--- config.mk ---
export PLATFORM = asap7
export DESIGN_NAME = alarm_mode_controller
export DESIGN_NICKNAME = d
export VERILOG_FILES = /design/src/rtl/alarm_mode_controller.sv
export SDC_FILE = /design/constraint.sdc
export NUM_CORES = 1
export LEC_CHECK = 0
export BUFFER_PORTS_ARGS = -buffer_cell BUFx2_ASAP7_75t_R
export CELL_PAD_IN_SITES_DETAIL_PLACEMENT = 1
export CELL_PAD_IN_SITES_GLOBAL_PLACEMENT = 2
export CORE_ASPECT_RATIO = 1.5
export CORE_UTILIZATION = 38
export CORNER = TC
export CTS_CLUSTER_SIZE = 24
export DETAILED_ROUTE_END_ITERATION = 16
export MAX_ROUTING_LAYER = M5
export PLACE_DENSITY = 0.86
export REMOVE_ABC_BUFFERS = 1
export SYNTH_ARGS = -nofsm -noshare
export SYNTH_HDL_FRONTEND = slang
export SYNTH_SLANG_ARGS = --single-unit
--- constraint.sdc ---
# times in ps, capacitances in fF
create_clock -name clk -period 570 [get_ports clk]
set_input_delay 114 -clock clk [delete_from_list [all_inputs] [get_ports clk]]
set_output_delay 114 -clock clk [all_outputs]
set_load 0.5 [all_outputs]
--- src/rtl/alarm_mode_controller.sv ---
// Alarm clock sequencer: five-state mode FSM, time-of-day and alarm registers,
// button arbitration (stop > mode > up > down), alarm trigger and ring auto-off.
module alarm_mode_controller #(
    parameter int unsigned RING_SECONDS = 60
) (
    input  logic       clk,
    input  logic       rst,
    input  logic       tick_1hz,
    input  logic       mode_p,
    input  logic       up_p,
    input  logic       down_p,
    input  logic       stop_p,
    output logic [2:0] mode,
    output logic [4:0] hours,
    output logic [5:0] minutes,
    output logic [5:0] seconds,
    output logic [4:0] alm_hours,
    output logic [5:0] alm_minutes,
    output logic       alarm_en,
    output logic       ringing
);

    typedef enum logic [2:0] {
        RUN   = 3'd0,
        SET_H = 3'd1,
        SET_M = 3'd2,
        ALM_H = 3'd3,
        ALM_M = 3'd4
    } mode_e;

    localparam logic [7:0] RING_LIMIT = 8'(RING_SECONDS);

    mode_e      state_q, state_d;
    logic [4:0] hours_q, hours_d, alm_h_q, alm_h_d;
    logic [5:0] minutes_q, minutes_d, seconds_q, seconds_d, alm_m_q, alm_m_d;
    logic       alarm_en_q, alarm_en_d, ringing_q, ringing_d;
    logic [7:0] ring_cnt_q, ring_cnt_d;

    logic       any_p, do_mode, do_up, do_down, do_edit, clock_runs;
    logic [4:0] nx_h;
    logic [5:0] nx_m, nx_s;

    function automatic logic [4:0] step_h(input logic [4:0] v, input logic inc);
        if (inc) return (v == 5'd23) ? 5'd0 : v + 5'd1;
        return (v == 5'd0) ? 5'd23 : v - 5'd1;
    endfunction

    function automatic logic [5:0] step_m(input logic [5:0] v, input logic inc);
        if (inc) return (v == 6'd59) ? 6'd0 : v + 6'd1;
        return (v == 6'd0) ? 6'd59 : v - 6'd1;
    endfunction

    // Only the highest-priority pulse survives; lower ones are dropped this cycle.
    assign any_p   = stop_p | mode_p | up_p | down_p;
    assign do_mode = mode_p & ~stop_p;
    assign do_up   = up_p & ~stop_p & ~mode_p;
    assign do_down = down_p & ~stop_p & ~mode_p & ~up_p;
    assign do_edit = do_up | do_down;

    assign clock_runs = (state_q == RUN) || (state_q == ALM_H) || (state_q == ALM_M);

    always_comb begin
        nx_h = hours_q;
        nx_m = minutes_q;
        nx_s = seconds_q + 6'd1;
        if (seconds_q == 6'd59) begin
            nx_s = 6'd0;
            nx_m = minutes_q + 6'd1;
            if (minutes_q == 6'd59) begin
                nx_m = 6'd0;
                nx_h = (hours_q == 5'd23) ? 5'd0 : hours_q + 5'd1;
            end
        end
    end

    // NOTE: every next-state variable gets its hold value first so no path infers a latch.
    always_comb begin
        state_d    = state_q;
        hours_d    = hours_q;
        minutes_d  = minutes_q;
        seconds_d  = seconds_q;
        alm_h_d    = alm_h_q;
        alm_m_d    = alm_m_q;
        alarm_en_d = alarm_en_q;
        ringing_d  = ringing_q;
        ring_cnt_d = ring_cnt_q;

        if (tick_1hz && clock_runs) begin
            hours_d   = nx_h;
            minutes_d = nx_m;
            seconds_d = nx_s;
        end

        if (ringing_q) begin
            // Any accepted pulse is swallowed as a stop while sounding.
            if (any_p) begin
                ringing_d = 1'b0;
            end else if (tick_1hz) begin
                ring_cnt_d = ring_cnt_q + 8'd1;
                if (ring_cnt_q + 8'd1 == RING_LIMIT) ringing_d = 1'b0;
            end
        end else begin
            unique case (state_q)
                RUN: begin
                    if (stop_p) begin
                        alarm_en_d = ~alarm_en_q;
                    end else if (do_mode) begin
                        state_d   = SET_H;
                        seconds_d = 6'd0;
                    end
                end
                SET_H: begin
                    if (do_mode)      state_d = SET_M;
                    else if (do_edit) hours_d = step_h(hours_q, do_up);
                end
                SET_M: begin
                    if (do_mode)      state_d   = ALM_H;
                    else if (do_edit) minutes_d = step_m(minutes_q, do_up);
                end
                ALM_H: begin
                    if (do_mode)      state_d = ALM_M;
                    else if (do_edit) alm_h_d = step_h(alm_h_q, do_up);
                end
                ALM_M: begin
                    if (do_mode)      state_d = RUN;
                    else if (do_edit) alm_m_d = step_m(alm_m_q, do_up);
                end
                default: state_d = RUN;
            endcase

            if (state_q == RUN && tick_1hz && alarm_en_q && !do_mode &&
                nx_h == alm_h_q && nx_m == alm_m_q && nx_s == 6'd0) begin
                ringing_d  = 1'b1;
                ring_cnt_d = 8'd0;
            end
        end
    end

    always_ff @(posedge clk) begin
        if (!rst) begin
            state_q    <= RUN;
            hours_q    <= 5'd0;
            minutes_q  <= 6'd0;
            seconds_q  <= 6'd0;
            alm_h_q    <= 5'd0;
            alm_m_q    <= 6'd0;
            alarm_en_q <= 1'b0;
            ringing_q  <= 1'b0;
            ring_cnt_q <= 8'd0;
        end else begin
            state_q    <= state_d;
            hours_q    <= hours_d;
            minutes_q  <= minutes_d;
            seconds_q  <= seconds_d;
            alm_h_q    <= alm_h_d;
            alm_m_q    <= alm_m_d;
            alarm_en_q <= alarm_en_d;
            ringing_q  <= ringing_d;
            ring_cnt_q <= ring_cnt_d;
        end
    end

    assign mode        = state_q;
    assign hours       = hours_q;
    assign minutes     = minutes_q;
    assign seconds     = seconds_q;
    assign alm_hours   = alm_h_q;
    assign alm_minutes = alm_m_q;
    assign alarm_en    = alarm_en_q;
    assign ringing     = ringing_q;

endmodule

### Word level (Yosys, flattened, before mapping)

Cells that the tools add are included.

| storage, ports and cells | value |
|---|---|
| latch bits | 0 |
| word-level logic and storage cells | 139 |
| memories kept | 0 |
| RAM bits | 0 |
| output and inout port bits | 33 |
| memory bits (read-only) | 0 |
| register bits after elaboration | 41 |

| cells by class | value |
|---|---|
| muxes and demuxes | 62 |
| add/subtract/negate cells | 10 |
| shifts and indexed selects | 0 |
| equal/unequal tests | 20 |
| $lt $le $gt $ge | 0 |
| divide/modulo/power cells | 0 |
| multipliers | 0 |
| bitwise operators | 16 |
| reductions and logical operators | 22 |

Operators by type and width:

| operator | number |
|---|---|
| 6-bit 2-to-1 mux | 20 |
| 5-bit 2-to-1 mux | 15 |
| 8-bit 2-to-1 mux | 4 |
| 6-bit by 1-bit adder with 6-bit output, second input constant | 3 |
| 6-bit equality test, second input constant | 3 |
| 6-bit zero test | 3 |
| 3-bit 2-to-1 mux | 6 |
| 1-bit 2-to-1 mux | 16 |
| 2-bit != test, second input constant | 8 |
| 3-bit case mux with 5 select lines | 1 |
| 6-bit by 1-bit subtractor with 6-bit output, second input constant | 2 |
| 5-bit by 1-bit adder with 5-bit output, second input constant | 2 |
| 5-bit equality test, second input constant | 2 |
| 5-bit zero test | 2 |
| 5-bit by 1-bit subtractor with 5-bit output, second input constant | 2 |
| 8-bit by 1-bit adder with 8-bit output, second input constant | 1 |
| 8-bit by 6-bit equality test with 1-bit output, second input constant | 1 |
| 4-bit AND reduction | 2 |
| 1-bit logical AND | 7 |
| 7-bit AND reduction | 1 |
| 1-bit bitwise AND | 6 |
| 3-bit by 2-bit equality test with 1-bit output, second input constant | 2 |
| 6-bit equality test | 1 |
| 1-bit NOT | 6 |
| other kinds (9) | 14 |

### Logic depth before layout (Yosys ltp)

Gate-level depths: netlist of run 1.

| logic depth | value |
|---|---|
| depth after elaboration | 14 |
| mapped depth | 10 |
| mapped depth without buffers | 8 |

### Worst setup path after synthesis of run 1

Ideal clock, no wire load.

| path | value |
|---|---|
| kind | register to register |
| from | reg minutes_q[3] (netlist: minutes[3]) |
| to | reg ring_cnt_q[2] |
| stages on the path, launching flop included | 11 |
| setup slack | 160.4 ps |
| data required time | 549.7 ps |
| library setup time | 20.3 ps |
| arrival | 389.3 ps |
| cell sequence | DFFHQNx1 -> BUFx6f -> OR3x1 -> OR4x2 -> OR3x1 -> XNOR2x2 -> AND5x1 -> AND5x2 -> BUFx6f -> AO21x2 -> AO32x2 |

| on the way | value |
|---|---|
| word-level cells in the longest chain between the ends | 9 |

RTL lines:

| item | RTL line | source |
|---|---|---|
| start, declared | 35 | `logic [5:0] minutes_q, minutes_d, seconds_q, seconds_d, alm_m_q, alm_m_d;` |
| start signal, assigned | 153 | `minutes_q <= minutes_d;` |
| parallel branches: the longest is 5 deep, another holds 6-bit by 1-bit adder with 6-bit output | - |  |
| 1-bit logical AND (*) (2 in a row) | 132 | `nx_h == alm_h_q && nx_m == alm_m_q && nx_s == 6'd0) begin` |
| 2-bit nonzero test (no line) (*) | - |  |
| 3-bit AND reduction (no line) (*) | - |  |
| end signal, assigned | 159 | `ring_cnt_q <= ring_cnt_d;` |
| end, declared | 37 | `logic [7:0] ring_cnt_q, ring_cnt_d;` |

Every way passes the cells marked *.
A chain may end at the register's enable or synchronous reset.

### Worst setup path after layout of run 1

| path | value |
|---|---|
| from | reg minutes_q[0] (netlist: minutes[0]) |
| to | reg ring_cnt_q[4] |

Same word-level chain as after synthesis.

==> results of run 1 <==
-- registers in the layout, summed over array words and instances, names as in the netlist --
name and count:
alm_minutes 6, hours 5, alarm_en 1, alm_hours 5, ring_cnt_q 8, ringing 1, seconds 6, minutes 6
mode 3
-- Yosys cell counts, types with 2 or more instances --
| library cell | number |
|---|---|
| AND2x2 | 29 |
| OR2x2 | 9 |
| AOI21x1 | 9 |
| AO32x2 | 5 |
| OAI22x1 | 3 |
| AND3x1 | 36 |
| AO32x1 | 3 |
| AND5x1 | 6 |
| OR4x1 | 12 |
| AND5x2 | 2 |
| OA21x2 | 35 |
| OA211x2 | 11 |
| XNOR2x2 | 23 |
| AO221x1 | 5 |
| AO22x1 | 3 |
| XOR2x2 | 3 |
| INVx1 | 50 |
| OR5x1 | 2 |
| AO21x1 | 35 |
| AOI211x1 | 4 |
| OAI21x1 | 9 |
| OR3x1 | 20 |
| NAND2x1 | 16 |
| BUFx6f | 3 |
| DFFHQNx1 | 41 |
| NOR2x1 | 21 |
| BUFx2 | 32 |
| AND4x1 | 18 |
-- area by class of cell --
cell class,instances,area (µm²)
multi-input cells,330,35.1
clock buffers,7,1.06
repair buffers,39,2.84
inverters,51,2.25
fillers,918,77.1
clock inverters,1,0.0729
flip-flops and latches,41,12.0
well taps,104,3.03
-- cell families (layout without fill, tap and decap cells) --
| kind of cell | after synthesis | count (layout) | synth area share |
|---|---|---|---|
| AND/OR/NAND/NOR | 176 | 176 | 0.321 |
| flip-flops | 41 | 41 | 0.230 |
| buffers and inverters | 86 | 98 | 0.0964 |
| AO/OA/AOI/OAI | 127 | 127 | 0.269 |
| XOR/XNOR | 27 | 27 | 0.0835 |
-- power by group through the flow --
stage	sequential [W]	combinational, W	clock [W]
6_report	0.0000921	0.0000405	0.0000689
5_1_grt	0.0000923	0.0000424	0.0000725
4_1_cts	0.0000920	0.0000406	0.0000701
3_5_place_dp	0.0000957	0.0000405	0
3_3_place_gp	0.0000957	0.0000400	0
2_1_floorplan	0.0000950	0.0000319	0
-- worst reg2reg max path, stage delays in order, from the launching register on --
cell      delay (ps)
DFFHQNx1          94
OR3x1             50
OR4x2             62
OR3x1             40
XNOR2x2           31
AND5x1            41
AND5x2            63
AO21x2            35
AO32x2            29
-- layer usage --
layer	vias up	wire length (µm)
M7	-	0
M6	0	0
M5	0	32
M4	30	53
M3	134	690
M2	2284	455
M1	1636	-
-- worst paths after layout --
| path | from | to | slack (ps) |
|---|---|---|---|
| worst max-delay path | minutes[0] | ring_cnt_q[4] | 116 |
| worst min-delay path | ring_cnt_q[7] | ring_cnt_q[7] | 78 |
| worst max register to register | minutes[0] | ring_cnt_q[4] | 116 |
| worst min register to register | ring_cnt_q[7] | ring_cnt_q[7] | 78 |
-- metrics by stage --
| step | std cells | setup WS (ps) |
|---|---|---|
| after global routing | 573 | 105 |
| final | 573 | 116 |
| after CTS | 573 | 116 |
| after global placement | 565 | 120 |
| after floorplan | 422 | 137 |
| after detailed placement | 565 | 116 |
==> out/qor.csv, run 1 <==
metric,value,unit
WL final,1230,µm
M4 Use GR,0.0118,
crit end category,flop,
Starting Density,0.390,
ratio of cells with drive above 1 in the final layout,0.367,
leading area contributor after synthesis,DFFHQNx1,
Logic pwr share,0.201,
fin crit period,454,ps
Setup crit start kind,flop,
"antenna viol nets, final",0,
"FF+latch count, synth",41,
worst path bufs/invs,0,
DP Area,55.2,µm²
first-pass GRT wire length,1970,µm
power per standard cell area,3580,mW/mm²
top_reg_cell synth,DFFHQNx1,
Final TNS setup,0,ps
Leak,56.7,nW
Num CTS Buffers,5,
Switching Power,0.0000558,W
Max Freq,2.20,GHz
final clock skew,3.44,ps
number of cells upsized or downsized after cts,0,
Worst-Skew Late Latency,58,ps
clk sink count,41,
Max-cap violations,0,
fraction of registers with async set or reset after synthesis,0,
full die area,189,µm²
syn_area_per_cell,0.114,µm²
"Reg clk slew, reported paths",27,ps
# diodes,0,
hold buffer count at CTS,0,
"delay-heaviest family, CP",simple AND/OR/NAND/NOR gates,
count of final hold-check violations,0,
global routing usage on M3,0.193,
Vias,4084,
M2 Use GR,0.155,
DP HPWL,941,µm
htree depth,2,
period utilization,0.797,
post-synthesis sequential area ratio,0.230,
CP required,617,ps
Worst Tran Pin Value,160,ps
status,"complete, no violations",
Pre-antenna DRT Iters,4,
final core utilization,0.422,
Clock Root Buffer,BUFx4,
core area,133,µm²
"Distinct cells, synth",40,
RSZ-0062 raised after global routing,false,
reg2reg path depth,8,
Via density,7.13,
Area Growth Syn to Fin,8.15,%
"most common cell after layout, fill and taps aside",INVx1,
die width,11.6,µm
top cell type's share of synthesized area,0.230,
Slew Limit Fails,0,
CP Depth,8,
crit-path max cell delay,94,ps
chip height,16.3,µm
Sw Ratio,0.277,
CTS tree,built,
Reg power frac,0.457,
YS warnings,1,
WHS Path Cells,2,
final setup vio count,0,
design area,56.3,µm²
Syn Inst Count,457,
arrival time at the worst endpoint,502,ps
mapped cell area,52.1,µm²
"Slowest-stage cell, CP",DFFHQNx1,
pin count of the biggest net entering global routing,42,
1st-iter DRT viols,64,
highest-count cells in the layout ignoring fill and taps,"INVx1, DFFHQNx1, BUFx2, AND3x1",
IO Count,40,
clock power share,0.342,
crit-path max FO,13,
Post-CTS Setup Bufs,0,
Hold/Removal Path Class,flop to flop,
WL per Instance,2.15,µm
DRC Markers,0,
cell internal pwr,0.000146,W
IO buf count,39,
largest cells by area after synthesis,"DFFHQNx1, XNOR2x2, OA21x2",
Max Root-Sink Buffers,2,
worst path cell trace,OR3x1 > OR4x2 > OR3x1 > XNOR2x2 > AND5x1 > AND5x2 > AO21x2 > AO32x2,
site row count,52,
Final nets,475,
all-layer global routing usage,0.104,
GP Congestion,0.552,
vias in the first global route,4076,
total grt overflow,0,
Final Total Pwr,0.000201,W
WS Path Type,flop to flop,
slew margin rel.,0.501,
Max IR drop VDD,0.00117,V
cell mode on critical path,OR3x1,
"Most Used Layer, Global Route",M3,
hold_ws,77.6,ps
Note: power is estimated with default switching activity, not from simulation.
==> run 2: changes to the inputs <==
==> constraint.sdc (replaced) <==
# times in ps, capacitances in fF
create_clock -name clk -period 430 [get_ports clk]
set_input_delay 86 -clock clk [delete_from_list [all_inputs] [get_ports clk]]
set_output_delay 86 -clock clk [all_outputs]
set_load 0.5 [all_outputs]
==> out/qor.csv, run 2 (synthesis results as in run 1) <==
metric,value,unit
ratio of cells with drive above 1 in the final layout,0.404,
GP Congestion,0.590,
total grt overflow,0,
number of cells upsized or downsized after cts,0,
die width,11.6,µm
slew margin rel.,0.543,
fin crit period,409,ps
IO Count,40,
final core utilization,0.443,
DRC Markers,0,
M3 routed WL,725,µm
Pre-antenna DRT Iters,4,
full die area,189,µm²
clock power share,0.370,
WL final,1280,µm
power per standard cell area,4820,mW/mm²
highest-count cells in the layout ignoring fill and taps,"INVx1, DFFHQNx1, BUFx2, AND3x1",
CP required,488,ps
DP HPWL,1000,µm
Hold/Removal Path Class,primary input to flop,
hold_ws,70.6,ps
wire length on M2,468,µm
# diodes,0,
all-layer global routing usage,0.107,
hold buffer count at CTS,0,
"antenna viol nets, final",0,
WHS Path Cells,3,
CTS tree,built,
crit-path max FO,10,
Via density,7.06,
Max IR drop VDD,0.00275,V
Logic pwr share,0.213,
vias in the first global route,4204,
RSZ-0062 raised after global routing,false,
M2 Use GR,0.163,
design area,59.1,µm²
Worst R2R Setup Slack,21,ps
htree depth,2,
first-pass GRT wire length,2040,µm
1st-iter DRT viols,84,
Inst Count DP,594,
final setup vio count,0,
Final nets,504,
reg2reg path depth,9,
Max Freq,2.44,GHz
cell internal pwr,0.000210,W
chip height,16.3,µm
Clock Root Buffer,BUFx4,
Num CTS Buffers,5,
Switching Power,0.0000747,W
Max Root-Sink Buffers,2,
final clock skew,5.06,ps
core area,133,µm²
crit end category,flop,
Worst Tran Pin Value,146,ps
Final Total Pwr,0.000285,W
Max-cap violations,0,
Worst-Skew Late Latency,59,ps
Area Growth Syn to Fin,13.6,%
max reg flops,8,
Fillers,921,
count of final hold-check violations,0,
global routing usage on M3,0.199,
WS Path Type,flop to flop,
WL per Instance,2.13,µm
M4 Use GR,0.0114,
Reg power frac,0.417,
status,"complete, no violations",
arrival time at the worst endpoint,467,ps
Setup crit start kind,flop,
pin count of the biggest net entering global routing,42,
DP Area,57.8,µm²
IO buf count,39,
Leak,62.7,nW
period utilization,0.952,
Post-CTS Setup Bufs,0,
"Reg clk slew, reported paths",26,ps
clk sink count,41,
Sw Ratio,0.262,
Largest Register,ring_cnt_q,
Vias,4251,
post-route insts no fill,602,
site row count,52,
"most common cell after layout, fill and taps aside",INVx1,
Starting Density,0.390,
"Most Used Layer, Global Route",M3,
WL M4,60,µm
Slew Limit Fails,0,
[run 2: cell count changes in the layout (fill, tap and decap cells not counted), sizes merged]
cell and change:
BUF +30, INV -1
[run 2: final timing paths]
kind | start | end
worst max register to register | seconds[3] | ring_cnt_q[2]
worst min-delay path | stop_p | alarm_en
worst max-delay path | seconds[3] | ring_cnt_q[2]
worst min register to register | ring_cnt_q[5] | ring_cnt_q[5]
[run 2: cell type report]
type / count / area (µm²) / area share
inverter: 51 / 2.25 / 0.0380
sequential: 41 / 12.0 / 0.202
timing repair buffer: 68 / 5.44 / 0.0920
clock buffer: 8 / 1.36 / 0.0229
tap: 104 / 3.03 / 0.0513
multi-input combinational: 330 / 35.1 / 0.593
[run 2: per-stage QoR]
stage	setup TNS [ps]	worst slack, ps
after floorplan	-16.6	-3.33
after global placement	0	26.8
after detailed placement	0	21.7
after CTS	0	21.2
after global routing	0	12.3
final	0	20.8
[run 2: metal layers]
| metal | up-vias | part of all wire |
|---|---|---|
| M7 | - | 0 |
| M6 | 0 | 0 |
| M5 | 0 | 0.020 |
| M4 | 27 | 0.047 |
| M3 | 164 | 0.57 |
| M2 | 2366 | 0.37 |
| M1 | 1694 | - |
[run 2: power groups by stage]
| stage | Sequential [W] | Combinational [W] | Clock, W |
|---|---|---|---|
| 2_1_floorplan | 0.000126 | 0.0000423 | 0 |
| 3_3_place_gp | 0.000124 | 0.0000598 | 0 |
| 3_5_place_dp | 0.000124 | 0.0000606 | 0 |
| 4_1_cts | 0.000119 | 0.0000608 | 0.000106 |
| 5_1_grt | 0.000119 | 0.0000634 | 0.000109 |
| 6_report | 0.000119 | 0.0000606 | 0.000105 |
[run 2: critical path: stages, from the launching register on]
cell and delay, ps:
DFFHQNx1 57, OR4x1 50, OR3x2 56, OR3x1 40, XNOR2x2 31, AND5x1 41, AND5x2 54, BUFx3 30
AOI21x1 11, AO32x2 37
==> run 3: changes to the inputs <==
--- a/config.mk
+++ b/config.mk
@@ -9,12 +9,13 @@
 export CELL_PAD_IN_SITES_DETAIL_PLACEMENT = 1
 export CELL_PAD_IN_SITES_GLOBAL_PLACEMENT = 2
 export CORE_ASPECT_RATIO = 1.5
-export CORE_UTILIZATION = 38
+export CORE_UTILIZATION = 40
 export CORNER = TC
 export CTS_CLUSTER_SIZE = 24
 export DETAILED_ROUTE_END_ITERATION = 16
 export MAX_ROUTING_LAYER = M5
-export PLACE_DENSITY = 0.86
+export PLACE_DENSITY = 0.9
+export RECOVER_POWER = 100
 export REMOVE_ABC_BUFFERS = 1
 export SYNTH_ARGS = -nofsm -noshare
 export SYNTH_HDL_FRONTEND = slang
==> constraint.sdc (replaced) <==
# times in ps, capacitances in fF
create_clock -name clk -period 520 [get_ports clk]
set_input_delay 104 -clock clk [delete_from_list [all_inputs] [get_ports clk]]
set_output_delay 104 -clock clk [all_outputs]
set_load 0.5 [all_outputs]
==> out/qor.csv, run 3 (synthesis results as in run 1) <==
metric,value,unit
status,"complete, no violations",
total grt overflow,0,
IO buf count,39,
hold buffer count at CTS,0,
htree depth,2,
1st-iter DRT viols,77,
Worst R2R Setup Slack,53,ps
setup ws final,52.5,ps
site row count,51,
crit-path max FO,16,
Starting Density,0.407,
WS Path Type,flop to flop,
Setup crit start kind,flop,
ratio of cells with drive above 1 in the final layout,0.363,
core area,128,µm²
period utilization,0.899,
Pre-antenna DRT Iters,4,
vias in the first global route,4053,
area of the multi-input gates,35.1,µm²
Hold/Removal Path Class,flop to flop,
Via density,7.14,
IO Count,40,
Worst Tran Pin Value,159,ps
WL final,1200,µm
count of final hold-check violations,0,
GP Congestion,0.574,
design area,56.1,µm²
Post-CTS Setup Bufs,0,
hold_ws,76.4,ps
number of cells upsized or downsized after cts,0,
Final nets,478,
die width,11.3,µm
Max Freq,2.14,GHz
chip height,16.0,µm
M3 routed WL,672,µm
Hold Startpoint,ring_cnt_q[5],
max reg flops,8,
pin count of the biggest net entering global routing,42,
crit-path max cell delay,78,ps
Final TNS setup,0,ps
final setup vio count,0,
worst reg2reg path startpoint,seconds[3],
# diodes,0,
"Slowest-stage cell, CP",OR3x1,
slew margin rel.,0.504,
Vias,4093,
DP Area,55.4,µm²
"Reg clk slew, reported paths",26,ps
pre-CTS setup slack,75.2,ps
first-pass GRT wire length,1960,µm
full die area,181,µm²
register area,12.0,µm²
CTS tree,built,
"most common cell after layout, fill and taps aside",INVx1,
final core utilization,0.438,
Num CTS Buffers,5,
reg2reg path depth,8,
highest-count cells in the layout ignoring fill and taps,"INVx1, BUFx2, DFFHQNx1, AO21x1, AND3x1",
Leak,56.4,nW
arrival time at the worst endpoint,514,ps
DRC Markers,0,
final clock skew,4.26,ps
RSZ-0062 raised after global routing,false,
Largest Register,ring_cnt_q,
WL M4,57,µm
Fillers,903,
Hold Path Sink,ring_cnt_q[5],
Max Root-Sink Buffers,2,
r2r endpoint,ring_cnt_q[2],
worst path cell trace,OR4x1 > OR3x1 > OR3x1 > XNOR2x2 > AND5x1 > AND5x2 > AO21x1 > AO32x2,
Slew Limit Fails,0,
crit end category,flop,
WL per Instance,2.10,µm
Max IR drop VDD,0.00123,V
WHS Path Cells,2,
"antenna viol nets, final",0,
all-layer global routing usage,0.107,
Area Growth Syn to Fin,7.70,%
Worst-Skew Late Latency,58,ps
Max-cap violations,0,
power per standard cell area,3640,mW/mm²
DP HPWL,909,µm
fin crit period,467,ps
wire length on M2,446,µm
CP required,567,ps
Clock Root Buffer,BUFx4,
clk sink count,41,
cell mode on critical path,OR3x1,
[run 3: worst max-delay path: cells and delay by family, from the launching register on]
kind                      cells  cell delay (ps)
DFF                           1               70
and+or+nand+nor               5              285
xor gates and xnor gates      1               31
AOI/OAI and AO/OA             2               65
[run 3: how the worst max path moves through the flow]
| stage | depth (start not counted) | slack, ps | start | end |
|---|---|---|---|---|
| final | 8 | 53 | seconds[3] | ring_cnt_q[2] |
| after global placement | 8 | 83 | seconds[4] | ring_cnt_q[6] |
| after global routing | 8 | 36 | seconds[1] | ring_cnt_q[2] |
| after detailed placement | 8 | 75 | seconds[3] | ring_cnt_q[2] |
| after floorplan | 8 | 87 | minutes[0] | ring_cnt_q[7] |
| after CTS | 8 | 78 | seconds[3] | ring_cnt_q[2] |
[run 3: layout make-up]
cell class,count,area share
multi-input cells,330,0.625
flip-flops and latches,41,0.213
repair buffers,42,0.0546
well taps,102,0.0531
inverters,51,0.0398
clock buffers,6,0.0127
clock inverters,1,0.00130
[run 3: metrics by stage]
step                std cells  total power, W
finish                    573        0.000204
global route              573        0.000210
CTS                       573        0.000205
detailed placement        566        0.000149
global placement          566        0.000149
floorplan                 422        0.000139
[run 3: where the power goes]
group	internal (W)	switching, W
logic	0.0000227	0.0000223
registers	0.0000962	0.00000422
clock network	0.0000263	0.0000323
[run 3: per-layer routing]
metal,global-route usage,vias to the layer above,part of all wire
M1,-,1641,-
M2,0.174,2280,0.37
M4,0.0150,27,0.047
M6,-,0,0
M5,0.0182,0,0.020
M3,0.188,145,0.56
M7,-,-,0
